===== config.mk =====
export PLATFORM = ihp-sg13g2
export DESIGN_NAME = quadrature_decoder
export DESIGN_NICKNAME = d
export VERILOG_FILES = /design/src/rtl/quadrature_decoder.sv
export SDC_FILE = /design/constraint.sdc
export NUM_CORES = 1
export LEC_CHECK = 0
export ABC_CLOCK_PERIOD_IN_PS = 1540
export BUFFER_PORTS_ARGS = -buffer_cell sg13g2_buf_2
export CORE_UTILIZATION = 30
export DETAILED_ROUTE_END_ITERATION = 16
export PLACE_DENSITY = 0.6
export SYNTH_ARGS = -nofsm -noshare
export SYNTH_HDL_FRONTEND = slang
export SYNTH_SLANG_ARGS = --single-unit

===== constraint.sdc =====
create_clock -name clk -period 1.54 [get_ports clk]
set_input_delay 0.308 -clock clk [delete_from_list [all_inputs] [get_ports clk]]
set_output_delay 0.308 -clock clk [all_outputs]
set_load 0.02 [all_outputs]

===== src/rtl/quadrature_decoder.sv =====
// rtl/quadrature_decoder.sv - quadrature A/B decoder with filtering and 16-bit position count
//
// Purpose: synchronises and glitch-filters an encoder A/B pair, decodes
// legal Gray-code steps into a wrapping 16-bit up/down count, and flags
// illegal double transitions with a sticky error bit.
//
// Ports:
//   clk        rising-edge clock (sole domain)
//   reset      synchronous active-high reset
//   quad_a     encoder phase A (asynchronous)
//   quad_b     encoder phase B (asynchronous)
//   clear      zero count and error
//   load       count <= load_value
//   load_value preload value
//   count      position, wraps modulo 2^16
//   dir        direction of last valid step (1 = up)
//   step       one-cycle pulse per applied legal step
//   error      sticky illegal-transition flag
module quadrature_decoder #(
  parameter int unsigned FILTER_LEN = 3
) (
  input  logic        clk,
  input  logic        reset,
  input  logic        quad_a,
  input  logic        quad_b,
  input  logic        clear,
  input  logic        load,
  input  logic [15:0] load_value,
  output logic [15:0] count,
  output logic        dir,
  output logic        step,
  output logic        error
);

  // Stability counter saturates here; acceptance happens on the cycle the
  // counter sits at this value with the input still unchanged.
  localparam logic [3:0] CNT_MAX = 4'(FILTER_LEN - 1);

  logic [1:0]  sync1_q;
  logic [1:0]  sync2_q;
  logic [1:0]  s_prev_q;
  logic [3:0]  stab_cnt_q, stab_cnt_d;
  logic [1:0]  f_q;
  logic        init_q;
  logic [15:0] count_q, count_d;
  logic        dir_q, dir_d;
  logic        step_q, step_d;
  logic        error_q, error_d;

  logic        stable;
  logic        accept;
  logic        decode_en;
  logic [1:0]  old_idx;
  logic [1:0]  new_idx;
  logic [1:0]  delta;
  logic        fwd;
  logic        rev;
  logic        illegal;

  always_comb begin
    stable = (sync2_q == s_prev_q);

    stab_cnt_d = stab_cnt_q;
    if (!stable) begin
      stab_cnt_d = 4'd0;
    end else if (stab_cnt_q != CNT_MAX) begin
      stab_cnt_d = stab_cnt_q + 4'd1;
    end

    accept    = stable && (stab_cnt_q == CNT_MAX) && (!init_q || (sync2_q != f_q));
    decode_en = accept && init_q;

    // Map {A,B} Gray states 00,10,11,01 onto phase 0..3; the phase
    // difference mod 4 then gives +1 forward, -1 reverse, 2 illegal.
    old_idx = {f_q[0], f_q[1] ^ f_q[0]};
    new_idx = {sync2_q[0], sync2_q[1] ^ sync2_q[0]};
    delta   = new_idx - old_idx;

    fwd     = decode_en && (delta == 2'd1);
    rev     = decode_en && (delta == 2'd3);
    illegal = decode_en && (delta == 2'd2);

    count_d = count_q;
    dir_d   = dir_q;
    step_d  = 1'b0;
    error_d = error_q;

    if (fwd || rev) begin
      dir_d = fwd;
    end

    if (clear) begin
      count_d = 16'h0000;
      error_d = 1'b0;
    end else if (load) begin
      count_d = load_value;
      if (illegal) begin
        error_d = 1'b1;
      end
    end else begin
      if (fwd) begin
        count_d = count_q + 16'd1;
      end else if (rev) begin
        count_d = count_q - 16'd1;
      end
      step_d = fwd || rev;
      if (illegal) begin
        error_d = 1'b1;
      end
    end
  end

  always_ff @(posedge clk) begin
    if (reset) begin
      sync1_q    <= 2'b00;
      sync2_q    <= 2'b00;
      s_prev_q   <= 2'b00;
      stab_cnt_q <= 4'd0;
      f_q        <= 2'b00;
      init_q     <= 1'b0;
      count_q    <= 16'h0000;
      dir_q      <= 1'b1;
      step_q     <= 1'b0;
      error_q    <= 1'b0;
    end else begin
      sync1_q    <= {quad_a, quad_b};
      sync2_q    <= sync1_q;
      s_prev_q   <= sync2_q;
      stab_cnt_q <= stab_cnt_d;
      if (accept) begin
        f_q    <= sync2_q;
        init_q <= 1'b1;
      end
      count_q <= count_d;
      dir_q   <= dir_d;
      step_q  <= step_d;
      error_q <= error_d;
    end
  end

  assign count = count_q;
  assign dir   = dir_q;
  assign step  = step_q;
  assign error = error_q;

endmodule

==> summary.txt, run 1 <==
outcome: completed
CTS tree: done
CTS root buf: buf_4
wire length on Metal3: 3700 µm
# DRC: 0
DIE AREA: 21900 µm²
IO Count: 41
n_taps: 0
RSZ-0062 raised after global routing: no
H-tree Lvls: 3
Overflow after GRT: 0
placed instance area: 4460 µm²
setup_tns: 0 ns
Setup Viol. Count Final: 0
ANT cells: 0
Die W: 148 µm
layout cell share with drive strength beyond 1: 16.9%
CP startpoint kind: register
Rows: 29
r2r endpoint: count[12]
worst vdd ir: 10.7 mV
wl on Metal2: 3990 µm
CP required: 1.65 ns
Avg WL per Cell: 22.7 µm
first-pass GRT wire length: 12500 µm
ANT nets after route: 0
share of the synthesized area in the top cell type: 40.9%
# hold bufs at CTS: 0
Fin. Hold Viols: 0
largest net degree at the start of global routing: 9
top routing layer in use: Metal4
cell mode on critical path: mux2_1
Worst slew margin: 86.6%
WS Path Type: reg -> reg
hold depth: 2
CORE AREA: 12400 µm²
via count: 1934
synthesis-to-finish area growth: 20.5%
part of the cycle the worst path needs: 93.0%
hold_sp: quad_b
slowest stage delay, CP: 0.36 ns
total CTS buffers: 9
worst reg2reg setup slack: 0.11 ns
depth of the most critical reg-to-reg path: 6
Syn Inst Count: 252
largest cells by area after synthesis: dfrbpq_1 (41%), mux2_1 (6.1%), nand3_1 (5.4%)
Max-Cap Viols: 0
Critical path buffers and inverters: 0
Slowest-stage cell, CP: or4_2
max-fanout violation count: 0
Seq/Total Area, Yosys: 40.9%
Power Dens Cells: 388 nW/µm²
DRT Pass-1 Iters: 4
IO buf count: 40
Hold EP: sync1_q[0]
drt first-iter violations: 88
Max Freq: 698 MHz
P_leak: 498 nW
Top FF cell, synth: dfrbpq_1
Distinct cells, synth: 30
net total in the final layout: 368
Cell Chain, Critical Path: xor2_1 > or4_2 > nor3_2 > mux2_1 > mux2_1 > nand2b_1
Routability Congestion: 0.485
largest area contributor in the netlist: dfrbpq_1
clk slew on worst S/H paths: 0.04 ns
vias in the first global route: 1999
Max FO, Critical Path: 8
CTS Buffer Depth: 2
delay-heaviest family, CP: simple AND/OR/NAND/NOR gates
Hold Crit Class: in -> reg
die height: 148 µm
Tmin final: 1.43 ns
Worst Setup End Kind: register
Clock Skew: 0.00245 ns
Pins Over Slew Limit: 0
Total GRT Usage: 5.13%
Mean Syn Cell Area: 15.2 µm²
Synth Register Bits: 32
synthesized area: 3840 µm²
worst r2r src: sync2_q[0]
Total Wirelength: 7810 µm
Final Cell Area: 4620 µm²
worst skew pair latency: 0.22 ns
initial antenna violation count: 0
DP Wirelength: 6220 µm
starting density of the core: 31.0%
Worst Max-Slew Pin Slew: 0.335 ns
Metal4 wire len: 115 µm
vias per cell: 5.62
yosys warns: 1
CP arrival: 1.54 ns
clk sink count: 32
==> per-layer routing <==
metal | GRT usage (%) | up-vias
Metal5 | 0 | -
Metal4 | 0.0210 | 0
Metal3 | 8.58 | 22
Metal2 | 12.3 | 833
Metal1 | - | 1079
==> power by group <==
| group | switching (mW) | internal, mW |
|---|---|---|
| registers | 0.0227 | 1.16 |
| clock network | 0.196 | 0.213 |
| logic | 0.112 | 0.0945 |
| total | 0.331 | 1.46 |
==> cell usage in the layout, fill, tap and decap left out <==
master | netlist | layout
a21o_1 | 2 | 2
a21oi_1 | 21 | 20
a21oi_2 | 0 | 1
a22oi_1 | 9 | 9
and2_1 | 15 | 15
and3_1 | 5 | 5
and4_1 | 2 | 2
buf_1 | 7 | 23
buf_2 | 2 | 42
buf_4 | 4 | 9
dfrbpq_1 | 32 | 32
inv_1 | 6 | 6
mux2_1 | 13 | 13
nand2_1 | 15 | 15
nand2b_1 | 12 | 12
nand3_1 | 23 | 23
nand3b_1 | 3 | 3
nand4_1 | 6 | 6
nor2_1 | 14 | 13
nor2_2 | 0 | 1
nor2b_1 | 7 | 7
nor3_1 | 12 | 12
nor3_2 | 3 | 3
nor4_1 | 1 | 1
nor4_2 | 1 | 1
o21ai_1 | 13 | 13
or2_1 | 2 | 2
or3_1 | 1 | 1
or4_1 | 7 | 6
or4_2 | 0 | 1
tiehi | 1 | 32
xnor2_1 | 7 | 7
xor2_1 | 6 | 6
==> how the worst max path moves through the flow <==
| stage | to | slack, ns | depth (start not counted) | from |
|---|---|---|---|---|
| after CTS | count[6] | 0.07 | 6 | sync2_q[1] |
| after floorplan | count[4] | 0.26 | 8 | sync2_q[1] |
| after detailed placement | count[12] | 0.08 | 6 | sync2_q[1] |
| after global routing | count[5] | 0.007 | 7 | sync2_q[0] |
| final | count[12] | 0.11 | 6 | sync2_q[0] |
| after global placement | count[6] | 0.1 | 6 | sync2_q[1] |
==> per-stage QoR <==
stage	total power, mW	hold slack [ns]	utilization (%)	setup WS [ns]	instances
finish	1.79	0.234	37.4	0.107	344
global route	1.88	0.203	37.4	0.00718	344
CTS	1.81	0.220	37.1	0.0705	341
detailed placement	1.39	0.249	36.1	0.0828	332
global placement	1.39	0.249	36.1	0.0951	332
floorplan	1.33	0.246	-	0.255	283
==> worst register-to-register path: cells and delay by family (launching register included) <==
kind             cells  stage delay [ns]
XOR/XNOR             1             0.14
multiplexers         2             0.30
AND/OR/NAND/NOR      3             0.62
flip-flops           1             0.26
==> synthesized netlist by cell type (all sizes together), types with 2 or more instances <==
master	number
nand4	6
nor2b	7
nor4	2
dfrbpq	32
a22oi	9
xor2	6
o21ai	13
nor3	15
a21oi	21
nand3b	3
nand2b	12
or2	2
and4	2
nand2	15
or4	7
inv	6
and3	5
buf	13
mux2	13
and2	15
a21o	2
nand3	23
xnor2	7
nor2	14
==> cell families (layout without fill, tap and decap cells) <==
kind of cell	count (synthesis)	after routing	synth area share (%)
muxes	13	13	6.15
buffers and inverters	19	80	4.16
and+or+nand+nor	129	129	32.5
xor gates and xnor gates	13	13	4.92
AOI/OAI and AO/OA	45	45	11.2
DFF	32	32	40.9
other	1	32	0.189
==> final cells by class <==
class                   count  area (µm²)
fillers                   818        7740
clock buffers               9         131
multi-input cells         200        2110
tie cells                  32         232
repair buffers             65         548
inverters                   6        32.7
flip-flops and latches     32        1570
==> state kept, by name (all words and copies together), names as in the netlist <==
name	cells
sync1_q	2
sync2_q	2
s_prev_q	2
count	16
stab_cnt_q	4
f_q	2
step	1
init_q	1
dir	1
error	1
==> what timing repair did <==
| action | CTS | global route |
|---|---|---|
| setup endpoints to repair | 0 | 14 |
| setup buffers | 0 | 3 |
| resized for setup | 0 | 4 |
Note: power is estimated with default switching activity, not from simulation.
==> inputs of run 2 (changes only) <==
--- a/config.mk
+++ b/config.mk
@@ -10,6 +10,7 @@
 export CORE_UTILIZATION = 30
 export DETAILED_ROUTE_END_ITERATION = 16
 export PLACE_DENSITY = 0.6
+export SETUP_SLACK_MARGIN = 0.3
 export SYNTH_ARGS = -nofsm -noshare
 export SYNTH_HDL_FRONTEND = slang
 export SYNTH_SLANG_ARGS = --single-unit
==> run 2 against run 1 <==
Against the previous run: power rose by 5.4%; utilization rose by 3.4 points; sequential power barely moved; fmax rose by 6.7%; clock power rose by 17%; setup slack improved by 0.091 ns; critical endpoint is now count[4].
==> summary.txt, run 2 (synthesized netlist as in run 1, its figures left out) <==
Biggest register: count
DP Wirelength: 6380 µm (+2.6%)
Metal4 wire len: 254 µm (+120%)
CP required: 1.65 ns (about the same)
Flop pwr share: 62.4% (-3.2 points)
CTS tree: done
IO buf count: 40 (unchanged)
wire length on Metal3: 3820 µm (+3.2%)
via count: 2078 (+7.4%)
DRT Pass-1 Iters: 4 (unchanged)
ANT nets after route: 0 (unchanged)
CP startpoint kind: register
Power Dens Cells: 375 nW/µm² (-3.4%)
# DRC: 0 (unchanged)
DIE AREA: 21900 µm² (unchanged)
Max-Cap Viols: 0 (unchanged)
Comb pwr share: 12.3% (+0.8 points)
drt first-iter violations: 129 (+47%)
Total Wirelength: 8380 µm (+7.3%)
clock power share: 25.3% (+2.5 points)
worst skew pair latency: 0.23 ns (about the same)
clk sink count: 32 (unchanged)
placed instance area: 4480 µm² (+0.53%)
largest net degree at the start of global routing: 9 (unchanged)
Hold Crit Class: in -> reg
vias in the first global route: 2129 (+6.5%)
vias per cell: 5.57 (-0.91%)
most frequent cells in the layout: buf_2 (46), buf_1 (39), tiehi (32), dfrbpq_1 (24), nand3_1 (23)
Setup Viol. Count Final: 0 (unchanged)
layout cell share with drive strength beyond 1: 24.1% (+7.3 points)
wl on Metal2: 4300 µm (+7.8%)
Worst Max-Slew Pin Slew: 0.344 ns (+0.00866 ns)
Die W: 148 µm (unchanged)
Max Freq: 745 MHz (+6.7%)
clk slew on worst S/H paths: 0.04 ns (about the same)
Max FO, Critical Path: 5 (-3)
P_leak: 476 nW (-4.4%)
starting density of the core: 31.0% (unchanged)
Clock Skew: 0.00794 ns (+0.00549 ns)
synthesis-to-finish area growth: 31.4%
Fin. Hold Viols: 0 (unchanged)
die height: 148 µm (unchanged)
Pins Over Slew Limit: 0 (unchanged)
WS Path Type: reg -> reg
H-tree Lvls: 3 (unchanged)
CTS Buffer Depth: 2 (unchanged)
n_taps: 0 (unchanged)
max-fanout violation count: 0 (unchanged)
CORE AREA: 12400 µm² (unchanged)
max reg flops: 16 (unchanged)
Pint: 1.53 mW (+4.8%)
first-pass GRT wire length: 13200 µm (+6.1%)
outcome: completed
IO Count: 41 (unchanged)
Routability Congestion: 0.479 (-1.2%)
total CTS buffers: 9 (unchanged)
Total GRT Usage: 5.35% (+0.22 points)
top routing layer in use: Metal4
CTS root buf: buf_4
worst vdd ir: 4.25 mV (-60%)
setup_tns: 0 ns (unchanged)
switching portion of total power: 18.9% (+0.48 points)
RSZ-0062 raised after global routing: yes
Psw: 0.358 mW (+8.1%)
Final Cell Area: 5040 µm² (+9.1%)
largest registers: count (16), stab_cnt_q (4)
Avg WL per Cell: 22.5 µm (-1.0%)
ANT cells: 0 (unchanged)
Tmin final: 1.34 ns (-0.0905 ns)
Worst slew margin: 86.3% (-0.35 points)
net total in the final layout: 390 (+6.0%)
Worst Setup End Kind: register
initial antenna violation count: 0 (unchanged)
Rows: 29 (unchanged)
most common cell after layout, fill and taps aside: buf_2
# hold bufs at CTS: 0 (unchanged)
part of the cycle the worst path needs: 87.2% (-5.9 points)
CP arrival: 1.45 ns (-0.09 ns)
Overflow after GRT: 0 (unchanged)
run 2: cell types whose count changed in the layout (fill, tap and decap cells not counted), moves of 3 or more:
cell,delta
dfrbpq_1,-8
a21oi_2,+5
a21oi_1,-5
dfrbpq_2,+8
buf_2,+4
buf_1,+16
nor3_2,+5
buf_4,+3
buf_8,+6
nor3_1,-5
run 2: timing repair:
action,CTS,global route
hold endpoints to repair,0,0
setup buffers,21,3
pin swaps,20,12
gates resized for setup,22,8
setup endpoints to repair,16,17
run 2: cell type report:
cell class	instances	area [µm²]
tie cells	32	232
multi-input cells	200	2180
fillers	804	7320
flip-flops and latches	32	1580
inverters	6	32.7
clock buffers	16	181
repair buffers	87	835
run 2: final timing paths:
kind	start	to	slack, ns	depth (start not counted)
min	quad_b	sync1_q[0]	0.23	2
max reg2reg	stab_cnt_q[0]	count[4]	0.20	8
max	stab_cnt_q[0]	count[4]	0.20	8
min reg2reg	sync1_q[0]	sync2_q[0]	0.26	1
run 2: metrics by stage:
stage | setup slack [ns] | power (mW) | utilization, % | hold WS [ns] | cells
2_1_floorplan | 0.308 | 1.33 | - | 0.246 | 283
3_3_place_gp | 0.0915 | 1.39 | 36.3 | 0.247 | 333
4_1_cts | 0.211 | 1.90 | 40.2 | 0.222 | 370
5_1_grt | 0.104 | 1.98 | 40.8 | 0.204 | 373
6_report | 0.198 | 1.89 | 40.8 | 0.233 | 373
3_5_place_dp | 0.0412 | 1.39 | 36.3 | 0.251 | 333
run 2: worst max-delay path, stage by stage (launching register included):
cell      delay, ns
dfrbpq_2       0.20
nand2b_2       0.13
or4_1          0.22
buf_4          0.10
buf_8          0.08
o21ai_1        0.16
o21ai_1        0.11
mux2_1         0.15
nand2b_1       0.06
run 2: routing by layer:
metal	GRT usage (%)	up-vias
Metal3	9.02	47
Metal2	12.7	906
Metal4	0.0840	0
Metal1	-	1125
Metal5	0	-
run 2: power groups by stage:
stage          Combinational (mW)  Sequential, mW  Clock [mW]
2_1_floorplan               0.133            1.19           0
3_3_place_gp                0.203            1.19           0
3_5_place_dp                0.203            1.19           0
4_1_cts                     0.226            1.18       0.497
5_1_grt                     0.254            1.18       0.540
6_report                    0.232            1.18       0.479
==> inputs of run 3 (changes only) <==
--- a/config.mk
+++ b/config.mk
@@ -10,7 +10,7 @@
 export CORE_UTILIZATION = 30
 export DETAILED_ROUTE_END_ITERATION = 16
 export PLACE_DENSITY = 0.6
-export SETUP_SLACK_MARGIN = 0.3
+export SETUP_SLACK_MARGIN = 0.5
 export SYNTH_ARGS = -nofsm -noshare
 export SYNTH_HDL_FRONTEND = slang
 export SYNTH_SLANG_ARGS = --single-unit
==> run 3 against run 2 <==
Against the previous run: via count increased by 7.1%; critical endpoint is now stab_cnt_q[0]; combinational power is 10% higher; count of clock-buffer cells in the layout stayed put; wire length grew 8.8%; critical path depth up 7; critical path type unchanged; largest power group unchanged; register-to-register slack got worse by 0.02 ns; first-iteration DRC count up 70%; fmax fell by 1.5%; die area is the same; final cell count rose by 6.2%; highest routed layer unchanged.
==> summary.txt, run 3 (synthesized netlist as in run 1, its figures left out) <==
# DRC: 0 (unchanged)
Hold Crit Class: in -> reg
Worst Setup End Kind: register
largest registers: count (16), stab_cnt_q (4)
ANT cells: 0 (unchanged)
Biggest register: count
outcome: completed
Pins Over Slew Limit: 0 (unchanged)
vias in the first global route: 2187 (+2.7%)
largest net degree at the start of global routing: 9 (unchanged)
starting density of the core: 31.0% (unchanged)
Max Freq: 734 MHz (-1.5%)
most frequent cells in the layout: buf_1 (58), buf_2 (47), tiehi (32), nand3_1 (23), dfrbpq_1 (19)
CORE AREA: 12400 µm² (unchanged)
net total in the final layout: 413 (+5.9%)
layout cell share with drive strength beyond 1: 26.0% (+1.9 points)
Rows: 29 (unchanged)
Critical path buffers and inverters: 12 (+10)
total CTS buffers: 9 (unchanged)
vias per cell: 5.62 (+0.86%)
DIE AREA: 21900 µm² (unchanged)
DRT Pass-1 Iters: 4 (unchanged)
part of the cycle the worst path needs: 88.5% (+1.3 points)
final core utilization: 42.9% (+2.1 points)
IO Count: 41 (unchanged)
WS Path Type: reg -> reg
worst vdd ir: 3.30 mV (-22%)
Worst slew margin: 85.1% (-1.2 points)
Clock Skew: 0.00655 ns (-0.00139 ns)
Power, Total: 1.92 mW (+1.5%)
CP required: 1.65 ns (about the same)
DP Wirelength: 6430 µm (+0.77%)
clk slew on worst S/H paths: 0.04 ns (about the same)
worst skew pair latency: 0.23 ns (about the same)
ANT nets after route: 0 (unchanged)
Total Wirelength: 9110 µm (+8.8%)
RSZ-0062 raised after global routing: yes
CTS root buf: buf_4
Tmin final: 1.36 ns (+0.0202 ns)
CP arrival: 1.47 ns (+0.02 ns)
Fin. Hold Viols: 0 (unchanged)
CP startpoint kind: register
synthesis-to-finish area growth: 38.3%
max-fanout violation count: 0 (unchanged)
Die W: 148 µm (unchanged)
CTS tree: done
Worst Max-Slew Pin Slew: 0.374 ns (+0.0300 ns)
cell mode on critical path: buf_1
via count: 2225 (+7.1%)
filler cell count: 808 (+0.50%)
H-tree Lvls: 3 (unchanged)
P_leak: 461 nW (-3.3%)
Total GRT Usage: 5.72% (+0.37 points)
die height: 148 µm (unchanged)
most common cell after layout, fill and taps aside: buf_1
slowest stage delay, CP: 0.18 ns (-0.04 ns)
IO buf count: 40 (unchanged)
setup_tns: 0 ns (unchanged)
Overflow after GRT: 0 (unchanged)
Power Dens Cells: 362 nW/µm² (-3.6%)
Avg WL per Cell: 23.0 µm (+2.5%)
first-pass GRT wire length: 14000 µm (+5.7%)
max reg flops: 16 (unchanged)
delay-heaviest family, CP: buffers and inverters
Max-Cap Viols: 0 (unchanged)
initial antenna violation count: 0 (unchanged)
drt first-iter violations: 219 (+70%)
Slowest-stage cell, CP: dfrbpq_2
Setup Viol. Count Final: 0 (unchanged)
clk sink count: 32 (unchanged)
# hold bufs at CTS: 0 (unchanged)
Max FO, Critical Path: 3 (-2)
Cell Chain, Critical Path: nand2b_2 > buf_1 > buf_1 > buf_1 > buf_1 > buf_1 > buf_1 > buf_1 > buf_1 > buf_1 > buf_1 > buf_1 > buf_2 > nor2_1 > nor3_2
CTS Buffer Depth: 2 (unchanged)
Routability Congestion: 0.460 (-3.8%)
n_taps: 0 (unchanged)
## run 3: cell type report
cell class                 count  area [µm²]  area share [%]
clock buffer                  16         181            3.42
inverter                       6        32.7           0.615
multi-input combinational    200        2190            41.3
sequential                    32        1590            30.0
tie                           32         232            4.38
timing repair buffer         110        1080            20.3
## run 3: worst reg2reg max path, delay by kind of cell, from the launching register on
kind	cells	stage delay (ns)
flip-flops	1	0.18
AND/OR/NAND/NOR	3	0.24
buffers and inverters	12	0.82
## run 3: what timing repair did
action                     CTS  global route
pin swaps                   18            12
setup buffers               38             9
setup endpoints to repair   21            26
resized for setup           31            11
## run 3: where the power goes
| group | switching, mW | internal, mW |
|---|---|---|
| Sequential | 0.0220 | 1.16 |
| Clock | 0.216 | 0.264 |
| Combinational | 0.133 | 0.124 |
| Total | 0.370 | 1.55 |
## run 3: routing by layer
| metal | up-vias | wire, µm | GRT usage (%) |
|---|---|---|---|
| Metal1 | 1174 | - | - |
| Metal2 | 966 | 4830 | 14.6 |
| Metal3 | 85 | 3880 | 8.90 |
| Metal4 | 0 | 412 | 0.0210 |
| Metal5 | - | 0 | 0 |
## run 3: worst paths after layout
path,startpoint,to,slack (ns),cells after the start
setup reg to reg,stab_cnt_q[0],stab_cnt_q[0],0.18,15
setup / recovery,stab_cnt_q[0],stab_cnt_q[0],0.18,15
hold reg to reg,sync1_q[1],sync2_q[1],0.26,1
hold / removal,quad_a,sync1_q[1],0.23,2
## run 3: per-stage QoR
step / hold WS, ns / instance area (µm²) / cells / worst slack (ns)
6_report: 0.229 / 5310 / 396 / 0.178
5_1_grt: 0.203 / 5310 / 396 / 0.133
4_1_cts: 0.217 / 5190 / 387 / 0.221
3_5_place_dp: 0.251 / 4530 / 333 / 0.0940
3_3_place_gp: 0.248 / 4530 / 333 / 0.111
2_1_floorplan: 0.246 / 4150 / 283 / 0.314
